[src/rtl/serial_link_phy_tx_sched.sv]
// Credit-based round-robin TX scheduler with packet lock and flush handshake.
// Optional stall statistics counter enabled by SERIAL_LINK_TX_SCHED_STATS_EN.
`timescale 1ns/1ps

// state      | meaning
// ST_IDLE    | arbitrate among valid requesters; no beat forwarded
// ST_XFER    | granted requester streams beats to the PHY until its last beat
// ST_FLUSHED | flush requested and channel idle; no new packet starts
module serial_link_phy_tx_sched #(
    parameter int NumReq     = 4,
    parameter int DataWidth  = 16,
    parameter int NumCredits = 8,
    parameter int CntW       = $clog2(NumCredits + 1)
) (
    input  logic                          clk_i,
    input  logic                          rst_i,
    input  logic [NumReq-1:0]             req_valid_i,
    input  logic [NumReq*DataWidth-1:0]   req_data_i,
    input  logic [NumReq-1:0]             req_last_i,
    output logic [NumReq-1:0]             req_ready_o,
    output logic [DataWidth-1:0]          phy_data_o,
    output logic                          phy_valid_o,
    input  logic                          phy_ready_i,
    input  logic                          credit_return_i,
    output logic [CntW-1:0]               credit_cnt_o,
    output logic                          credit_err_o,
    input  logic                          flush_i,
    output logic                          flushed_o,
`ifdef SERIAL_LINK_TX_SCHED_STATS_EN
    output logic [15:0]                   stall_cnt_o,
`endif
    output logic [NumReq-1:0]             grant_o
);

    localparam int IdxW = (NumReq > 1) ? $clog2(NumReq) : 1;
    localparam logic [IdxW:0]   NumReqW = (IdxW + 1)'(NumReq);
    localparam logic [IdxW-1:0] LastIdx = IdxW'(NumReq - 1);
    localparam logic [CntW-1:0] MaxCred = CntW'(NumCredits);

    typedef enum logic [1:0] {
        ST_IDLE    = 2'd0,
        ST_XFER    = 2'd1,
        ST_FLUSHED = 2'd2
    } state_e;

    state_e          state_q, state_d;
    logic [IdxW-1:0] gnt_q, gnt_d;
    logic [IdxW-1:0] rr_ptr_q, rr_ptr_d;
    logic [CntW-1:0] credits_q, credits_d;
    logic            credit_err_q, credit_err_set;

    logic [DataWidth-1:0] req_data_arr [NumReq];
    logic                 credit_avail;
    logic                 gnt_valid;
    logic                 gnt_last;
    logic                 fire;
    logic                 arb_any;
    logic [IdxW-1:0]      arb_idx;
    logic [IdxW:0]        arb_cand;

    for (genvar k = 0; k < NumReq; k++) begin : g_unpack
        assign req_data_arr[k] = req_data_i[k*DataWidth +: DataWidth];
    end

    assign credit_avail = (credits_q != '0);
    assign gnt_valid    = req_valid_i[gnt_q];
    assign gnt_last     = req_last_i[gnt_q];
    assign fire         = (state_q == ST_XFER) & gnt_valid & credit_avail & phy_ready_i;

    // First valid requester at or after rr_ptr, searched cyclically.
    always_comb begin
        arb_any  = 1'b0;
        arb_idx  = rr_ptr_q;
        arb_cand = '0;
        for (int i = 0; i < NumReq; i++) begin
            arb_cand = {1'b0, rr_ptr_q} + (IdxW + 1)'(i);
            if (arb_cand >= NumReqW) begin
                arb_cand = arb_cand - NumReqW;
            end
            if (!arb_any && req_valid_i[arb_cand[IdxW-1:0]]) begin
                arb_any = 1'b1;
                arb_idx = arb_cand[IdxW-1:0];
            end
        end
    end

    always_comb begin
        state_d     = state_q;
        gnt_d       = gnt_q;
        rr_ptr_d    = rr_ptr_q;
        phy_valid_o = 1'b0;
        phy_data_o  = '0;
        req_ready_o = '0;
        grant_o     = '0;
        flushed_o   = 1'b0;
        unique case (state_q)
            ST_IDLE: begin
                if (flush_i) begin
                    state_d = ST_FLUSHED;
                end else if (arb_any && credit_avail) begin
                    gnt_d   = arb_idx;
                    state_d = ST_XFER;
                end
            end
            ST_XFER: begin
                phy_data_o          = req_data_arr[gnt_q];
                phy_valid_o         = gnt_valid & credit_avail;
                req_ready_o[gnt_q]  = phy_ready_i & credit_avail;
                grant_o[gnt_q]      = 1'b1;
                // Flush is only honoured at a packet boundary.
                if (fire && gnt_last) begin
                    rr_ptr_d = (gnt_q == LastIdx) ? '0 : gnt_q + 1'b1;
                    state_d  = flush_i ? ST_FLUSHED : ST_IDLE;
                end
            end
            ST_FLUSHED: begin
                flushed_o = 1'b1;
                if (!flush_i) begin
                    state_d = ST_IDLE;
                end
            end
            default: state_d = ST_IDLE;
        endcase
    end

    always_comb begin
        credits_d      = credits_q;
        credit_err_set = 1'b0;
        if (fire && !credit_return_i) begin
            credits_d = credits_q - 1'b1;
        end else if (credit_return_i && !fire) begin
            if (credits_q == MaxCred) begin
                credit_err_set = 1'b1;
            end else begin
                credits_d = credits_q + 1'b1;
            end
        end
    end

    always_ff @(posedge clk_i or posedge rst_i) begin
        if (rst_i) begin
            state_q      <= ST_IDLE;
            gnt_q        <= '0;
            rr_ptr_q     <= '0;
            credits_q    <= MaxCred;
            credit_err_q <= 1'b0;
        end else begin
            state_q      <= state_d;
            gnt_q        <= gnt_d;
            rr_ptr_q     <= rr_ptr_d;
            credits_q    <= credits_d;
            credit_err_q <= credit_err_q | credit_err_set;
        end
    end

    assign credit_cnt_o = credits_q;
    assign credit_err_o = credit_err_q;

`ifdef SERIAL_LINK_TX_SCHED_STATS_EN
    logic [15:0] stall_cnt_q;

    always_ff @(posedge clk_i or posedge rst_i) begin
        if (rst_i) begin
            stall_cnt_q <= '0;
        end else if ((state_q == ST_XFER) && gnt_valid && !credit_avail
                     && (stall_cnt_q != 16'hFFFF)) begin
            stall_cnt_q <= stall_cnt_q + 16'd1;
        end
    end

    assign stall_cnt_o = stall_cnt_q;
`endif

endmodule

[config.mk]
export PLATFORM = asap7
export DESIGN_NAME = serial_link_phy_tx_sched
export DESIGN_NICKNAME = d
export VERILOG_FILES = /design/src/rtl/serial_link_phy_tx_sched.sv
export SDC_FILE = /design/constraint.sdc
export NUM_CORES = 1
export LEC_CHECK = 0
export ABC_AREA = 1
export BUFFER_PORTS_ARGS = -buffer_cell BUFx3_ASAP7_75t_R
export CORE_UTILIZATION = 50
export CORNER = WC
export CTS_CLUSTER_SIZE = 10
export DETAILED_ROUTE_END_ITERATION = 10
export GPL_ROUTABILITY_DRIVEN = 0
export PLACE_DENSITY = 0.86
export SLEW_MARGIN = 20
export SYNTH_ARGS = -nofsm -noshare
export SYNTH_HDL_FRONTEND = slang
export SYNTH_SLANG_ARGS = --single-unit
[constraint.sdc]
# times in ps, capacitances in fF
create_clock -name clk_i -period 630 [get_ports clk_i]
set_input_delay 189 -clock clk_i [delete_from_list [all_inputs] [get_ports clk_i]]
set_output_delay 189 -clock clk_i [all_outputs]
set_load 10 [all_outputs]
---- Word-level counts from Yosys, hierarchy flattened ----
Index checks and enable logic that the tools add are counted.
cells by class
  equality and inequality tests ........... 8
  reduce and logical (&&, ||, !) cells .... 20
  muxes and demuxes ....................... 47
  bitwise logic cells ..................... 9
  magnitude comparators ................... 11
  add/sub/neg operators ................... 10
operators by type and width
  kind                 count
  $mux 16              3
  $bmux 16 s2          1
  $mux 2               14
  $mux 4               5
  $mux 1               16
  $lt 2x3->1 const B   5
  $bmux 1 s2           6
  $ge 3x3->1 const B   4
  $logic_and 1x1->1    8
  $sub 2x1->2 const B  4
  $add 2x2->3 const B  2
  $pmux 2 s3           1
  $reduce_and 3->1     2
  $and 1x1->1          5
  $logic_not 1->1      5
  $add 4x1->4 const B  1
  $and 4x4->4          1
  $eq 2x2->1 const B   2
  $eq 4x4->1 const B   1
  $ne 2x2->1 const B   2
  $reduce_and 2->1     2
  $reduce_bool 4->1    1
  $sub 4x1->4 const B  1
  $add 2x1->3 const B  1
  other kinds (12)     12
storage, ports and cells
  output and inout port bits .............. 31
  input port bits ......................... 77
  register bits after elaboration ......... 11
  logic and storage cells ................. 110

---- Depth between registers and ports, before layout ----
Gate-level depths: netlist of run 1.
  depth after elaboration ................. 18
  mapped depth ............................ 11
  gate-level depth less buffers ........... 10

---- Worst setup path after synthesis of run 1 ----
OpenSTA, ideal clock, no wires.
  path type ............................... flip-flop to output port
  start ................................... register gnt_q[1]
  end ..................................... output req_ready_o[1]
  buffers on the path ..................... 2
  data required time ...................... 441.0 ps
  data arrival time ....................... 373.2 ps
  stages on the path, launching flop included .. 7
  setup slack ............................. 67.8 ps
  cells stage by stage .................... DFFASRHQNx1 BUFx3 INVx3 NOR2x1 BUFx2 AND2x2 AND2x2
between the ends
  word-level cells in the longest chain between the ends .. 6
  elaborated cells between the ends (all ways) .. 7
  classes of those cells .................. 2 x order compare; 3 x mux; 1 x bitwise; 1 x reduce/logical
RTL lines
  element                                                                line  text
  start, declared                                                        47    logic [IdxW-1:0] gnt_q, gnt_d;
  start signal, assigned                                                 149   gnt_q <= gnt_d;
  $lt 2x3->1 (not written as such) / $ge 2x1->1 (equally long branches)  108   req_ready_o[gnt_q] = phy_ready_i & credit_avail;
  $logic_and 1x1->1 (not written as such)                                108
  $mux 1 (not written as such)                                           108
  $demux 1 s2 (*)                                                        108
  $and 4x4->4 (no line) (*)                                              --
  $mux 4 (*)                                                             96    unique case (state_q)
  end, declared                                                          20    output logic [NumReq-1:0] req_ready_o,
Every way passes the cells marked *; elsewhere a longest branch is shown, timed or not.

---- Worst setup path in the final report of run 1 ----
  start ................................... register gnt_q[0]
  end ..................................... output phy_data_o[8]
between the ends
  word-level cells in the longest chain between the ends .. 5
RTL lines
  element                                     line  text
  $not 2->3 (not written as such)             106   phy_data_o = req_data_arr[gnt_q];
  $bmux 16 s2                                 106
  $mux 16 (not written as such) (2 in a row)  106
  $mux 16                                     96
  end, declared                               21    output logic [DataWidth-1:0] phy_data_o,
Every way passes these cells. The select of a mux whose other input is x is not followed.

==> results of run 1 <==
what timing repair did:
item / CTS / global route
resized for setup: 2 / 1
endpoints found under the hold margin: 0 / 0
setup endpoints to repair: 20 / 12
setup buffers: 3 / 0
worst max-delay path by stage:
stage,depth (start not counted),to
after floorplan,6,req_ready_o[1]
after global routing,6,phy_data_o[8]
after detailed placement,5,phy_data_o[12]
after global placement,5,phy_data_o[12]
after CTS,6,phy_data_o[8]
final,6,phy_data_o[8]
cell usage after synthesis (all sizes together):
library cell,count
AO21,6
DFFASRHQN,11
AO22,32
AOI22,2
AND2,14
TIEHI,1
OA21,18
BUF,11
NAND2,28
AOI211,1
FA,1
OAI21,19
NOR2,22
XOR2,4
NAND3,4
AND3,3
XNOR2,1
NOR3,5
AOI21,13
INV,37
tightest hold or removal path, stage by stage, from the launching register on:
cell         delay (ps)
DFFASRHQNx1          80
INVx1                16
AO21x1               28
metal layers:
layer / wire length, um / track usage / vias up
M3: 325 / 0.199 / 222
M2: 253 / 0.237 / 1329
M4: 133 / 0.0417 / 37
M7: 0 / 0 / -
M5: 24 / 0.0206 / 0
M6: 0 / 0 / 0
M1: - / - / 1009
where the power goes:
| part | internal, mW | leakage [nW] | switching (mW) |
|---|---|---|---|
| combinational | 0.108 | 420 | 0.187 |
| sequential | 0.0287 | 26.7 | 0.0105 |
| clock | 0.00500 | 3.77 | 0.00540 |
| total | 0.142 | 451 | 0.203 |
state kept, by name (all words and copies together) (netlist names):
| name | flops |
|---|---|
| state_q | 2 |
| rr_ptr_q | 2 |
| gnt_q | 2 |
| credit_err_o | 1 |
| credit_cnt_o | 4 |
through the flow:
| stage | utilization | power [mW] |
|---|---|---|
| after detailed placement | 0.730 | 0.329 |
| after global placement | 0.730 | 0.327 |
| after global routing | 0.744 | 0.358 |
| final | 0.744 | 0.345 |
| after CTS | 0.744 | 0.345 |
| after floorplan | - | 0.288 |
logic make-up (layout without fill, tap and decap cells):
kind of cell / after synthesis / in the layout / share of synthesized area
compound gates: 91 / 91 / 0.403
simple gates: 76 / 76 / 0.285
buf+inv: 48 / 156 / 0.117
flops: 11 / 11 / 0.156
xor+xnor: 5 / 5 / 0.0300
fa+ha+maj: 1 / 1 / 0.00764
other cells: 1 / 11 / 0.00164
cell type report:
| type | count | area share |
|---|---|---|
| clock buffer | 4 | 0.00772 |
| inverter | 37 | 0.0475 |
| multi-input combinational | 173 | 0.516 |
| tie | 11 | 0.0127 |
| sequential | 11 | 0.110 |
| tap | 52 | 0.0401 |
| timing repair buffer | 115 | 0.266 |
==> metrics.cfg, run 1 <==
[layout]
diodes = 0
final_cell_area_um2 = 37.8
fillerInstances = 289
multi_input_area_um2 = 19.5
final_cell_mix = BUFx3 (109), AO22x1 (32), INVx1 (29)
final_common_cell = BUFx3
layoutNonFillerInstCount = 403
layout-drive-gt1-share = 0.484
regArea_um2 = 4.17
area_growth_pct = 41.4
finalNetCount = 430

[clocking]
hold_buffers = 0
cts.htree.levels = 1
clock_latency_ps = 60
cts_buffers = 3
path_clk_slew_ps = 33
root_buffer = BUFx2
clkSinkCount = 11
cts_tree = done
clk_path_buf_depth = 2

[flow_run]
drv_cap = 0

[worst_setup_path]
crit_path_max_fanout = 18
max_stage_delay_ps = 105
worstSetupEndpointType = output pin
rrSetupSlack_ps = 119
reg2regPathDepth = 9
critical_path_class = flop to output pin
reg2reg_from = rr_ptr_q[0]
cp.arrival_ps = 414
regToRegEndpoint = gnt_q[0]
worstSetupStartpoint = gnt_q[0]
cp_top_family = buffers and inverters
crit_chain = BUFx2 -> NOR2x1 -> BUFx3 -> AO22x1 -> OA21x2 -> BUFx3
cp_slowest_cell = DFFASRHQNx1
cp.required_ps = 441
start_kind = flop
crit_buf_inv = 3
crit_top_cell = BUFx3

[synth]
synth_largest_area_cell = AO22x1
ys_seq_area_frac = 0.156
ys_ff_latch = 11
synthCells = 233
synth.avg_cell_area_um2 = 0.115
ys_types = 28
netlist_top_cells_area = AO22x1 (16%), DFFASRHQNx1 (16%), OAI21x1 (8.3%)
ys.warnings.count = 1
synth_top_area_share = 0.157
syn_area_um2 = 26.7

[placed_design]
placed_cell_area_um2 = 37.1
dp_hpwl_um = 613
portBuffers = 107
post-place-ws_ps = 36.2
dp_cells = 396

[worst_hold_path]
hold_class = flop to flop
holdPathStages = 2
hold-path-endpoint = credit_err_o
holdCritStartpoint = credit_err_o

[routing]
wl_per_cell_um = 1.83
drc_errors = 0
vias_per_cell = 6.44
num_vias = 2597
drtAntennaViolNets = 0
wl_um = 737
firstDrtPassIters = 2
initialDrtViolationCount = 34

[floorplanning]
die-height_um = 9.31
dieWidth_um = 9.31
start_util = 0.526
rows = 26
fp.dieArea_um2 = 86.7
ios = 108
core-area_um2 = 50.8

[timing]
setup-violations-final = 0
setup_ws_ps = 27.5
hold_violations = 0
tns_ps = 0
rsz0062_at_grt = false
hold_slack_ps = 98.0
fin_crit_ps = 603
slew_headroom = 0.517
fin_crit_sh = 0.956
fmax_ghz = 1.66
fin_skew_ps = 4.56
worst_pin_slew_ps = 155
maxSlewViolCount = 0

[grt]
grt.total_usage = 0.103
grt-ovfl-total = 0
grt_max_degree = 20
grt_pass1_wl_mm = 1.15
grt_pass1_vias = 2347

[pwr]
power_density_nw_per_um2 = 9140
vdd_drop_max_v = 0.00184
p_leak_nw = 451

[outcome]
outcome = completed

(Power assumes the default switching activity.)
==> run 2, diff against run 1 <==
Settings changed: CELL_PAD_IN_SITES_DETAIL_PLACEMENT from default to 0, CELL_PAD_IN_SITES_GLOBAL_PLACEMENT from default to 1, CORE_UTILIZATION 50 to 37, PLACE_DENSITY 0.86 to default, PLACE_DENSITY_LB_ADDON from default to 0.1.
Clock period 630 ps to 720 ps, I/O delays scaled along.
==> run 2 against run 1 <==
Net effect:
- wire length shrank 6.1%
- power shrank 15%
- critical path depth shrank 2
- clock power shrank 13%
- clock-buffer cell count is the same
- critical endpoint is now phy_data_o[0]
- largest cell class unchanged
- highest routed layer unchanged
==> metrics.cfg, run 2 (synthesized netlist as in run 1, its figures left out) <==
[clocking]
cts.htree.levels = 1  ; unchanged
cts.repair.resized = 0  ; -2
root_buffer = BUFx2
hold_buffers = 0  ; unchanged
cts_buffers = 3  ; unchanged
path_clk_slew_ps = 32  ; about the same
clk_path_buf_depth = 2  ; unchanged
cts_setup_buffers = 0  ; -3
clock_latency_ps = 59  ; about the same
clkSinkCount = 11  ; unchanged
cts_tree = done

[grt]
grt.total_usage = 0.0765  ; -0.0261
grt_max_degree = 20  ; unchanged
grt-ovfl-total = 0  ; unchanged
grt_pass1_vias = 2343  ; -0.17%
grt_pass1_wl_mm = 1.11  ; -3.5%

[routing]
wl_m3_um = 286  ; -12%
vias_per_cell = 6.02  ; -6.5%
top_layer = M5
wl_m4_um = 89  ; -33%
drc_errors = 0  ; unchanged
wl_um = 692  ; -6.1%
initialDrtViolationCount = 45  ; +32%
m2Wirelength_um = 281  ; +11%
num_vias = 2451  ; -5.6%
firstDrtPassIters = 2  ; unchanged
drtAntennaViolNets = 0  ; unchanged
wl_per_cell_um = 1.70  ; -7.0%

[pwr]
p_seq_frac = 0.133  ; +0.020
switching_share = 0.589  ; +0.00103
vdd_drop_max_v = 0.00144  ; -22%
clkPwrFrac = 0.031  ; about the same
p_switching_mw = 0.174  ; -14%
combPwrFrac = 0.836  ; -0.021
p_int_mw = 0.121  ; -15%
power_density_nw_per_um2 = 7880  ; -14%
finalPower_mw = 0.295  ; -15%
p_leak_nw = 439  ; -2.5%

[layout]
layoutNonFillerInstCount = 407  ; +0.99%
final_cell_mix = BUFx3 (107), AO22x1 (32), INVx1 (29)
layout-drive-gt1-share = 0.470  ; -0.0148
final_common_cell = BUFx3
regArea_um2 = 4.17  ; unchanged
fillerInstances = 394  ; +36%
finalNetCount = 424  ; -1.4%
area_growth_pct = 40.0
diodes = 0  ; unchanged
multi_input_area_um2 = 19.4  ; -0.60%
largest_register_ffs = 4  ; unchanged

[timing]
slew_headroom = 0.291  ; -0.226
rsz0062_at_grt = false
fmax_ghz = 1.43
hold_violations = 0  ; unchanged
tns_ps = 0  ; unchanged
fin_crit_sh = 0.969
setup_ws_ps = 22.4  ; -5.05 ps
fin_crit_ps = 698
maxSlewViolCount = 0  ; unchanged
setup-violations-final = 0  ; unchanged
fin_skew_ps = 3.84  ; -0.721 ps
worst_pin_slew_ps = 227  ; +72.3 ps

[worst_hold_path]
holdCritStartpoint = credit_err_o
hold_class = flop to flop

[floorplanning]
core-area_um2 = 70.5  ; +39%
ios = 108  ; unchanged
dieWidth_um = 10.5  ; +13%
die-height_um = 10.5  ; +13%
start_util = 0.379  ; -0.147
fp.dieArea_um2 = 110  ; +27%
rows = 31  ; +19%

[placed_design]
dp_cells = 403  ; +1.8%
post-place-ws_ps = 87.8  ; +51.6 ps
portBuffers = 107  ; unchanged
dp_hpwl_um = 583  ; -4.8%

[worst_setup_path]
start_kind = flop
cp_slowest_cell = DFFASRHQNx1
cp.arrival_ps = 482  ; +68 ps
crit_chain = NOR2x1 -> AO22x1 -> OA21x2 -> BUFx3
crit_path_max_fanout = 19  ; +1
worstSetupStartpoint = gnt_q[0]
cp.required_ps = 504  ; +63 ps
worstSetupEndpointType = output pin
max_stage_delay_ps = 148  ; +43 ps
critical_path_class = flop to output pin
rrSetupSlack_ps = 199  ; +80 ps
reg2reg_from = rr_ptr_q[0]

[outcome]
outcome = completed

[flow_run]
drv_cap = 0  ; unchanged

## run 2: per-stage QoR
stage                      util  hold slack [ps]  area, um2
after CTS                 0.531             98.9       37.4
after global placement    0.527             98.7       37.1
final                     0.531             98.0       37.4
after detailed placement  0.527             99.5       37.1
after floorplan               -              116       27.2
after global routing      0.531              103       37.4
## run 2: area by class of cell
| class | count | share of cell area |
|---|---|---|
| flip-flops and latches | 11 | 0.111 |
| inverters | 37 | 0.0479 |
| tie cells | 11 | 0.0129 |
| well taps | 62 | 0.0483 |
| clock buffers | 4 | 0.00779 |
| repair buffers | 109 | 0.254 |
| multi-input cells | 173 | 0.518 |
## run 2: final timing paths
| check | cells after the start | endpoint |
|---|---|---|
| setup / recovery | 4 | phy_data_o[0] |
| hold / removal | 2 | credit_err_o |
| setup reg to reg | 9 | state_q[0] |
| hold reg to reg | 2 | credit_err_o |
| max in group asynchronous | 2 | credit_cnt_o[3] |
| min in group asynchronous | 2 | rr_ptr_q[1] |
## run 2: worst max-delay path, delay by kind of cell (launching register included)
| kind | cells | cell delay, ps |
|---|---|---|
| flip-flops | 1 | 148 |
| AO/OA/AOI/OAI | 2 | 109 |
| buffers and inverters | 1 | 44 |
| AND/OR/NAND/NOR | 1 | 118 |
## run 2: power groups by stage
stage                     Sequential (mW)  Combinational (mW)  Clock [mW]
after detailed placement           0.0397               0.248           0
final                              0.0392               0.247     0.00907
after global routing               0.0401               0.258     0.00981
after floorplan                    0.0311               0.221           0
after global placement             0.0395               0.248           0
after CTS                          0.0393               0.248     0.00939
## run 2: metal layers
layer	vias up	global-route usage
M1	997	-
M6	0	0
M3	155	0.138
M4	49	0.0231
M7	-	0
M5	0	0.0203
M2	1250	0.191
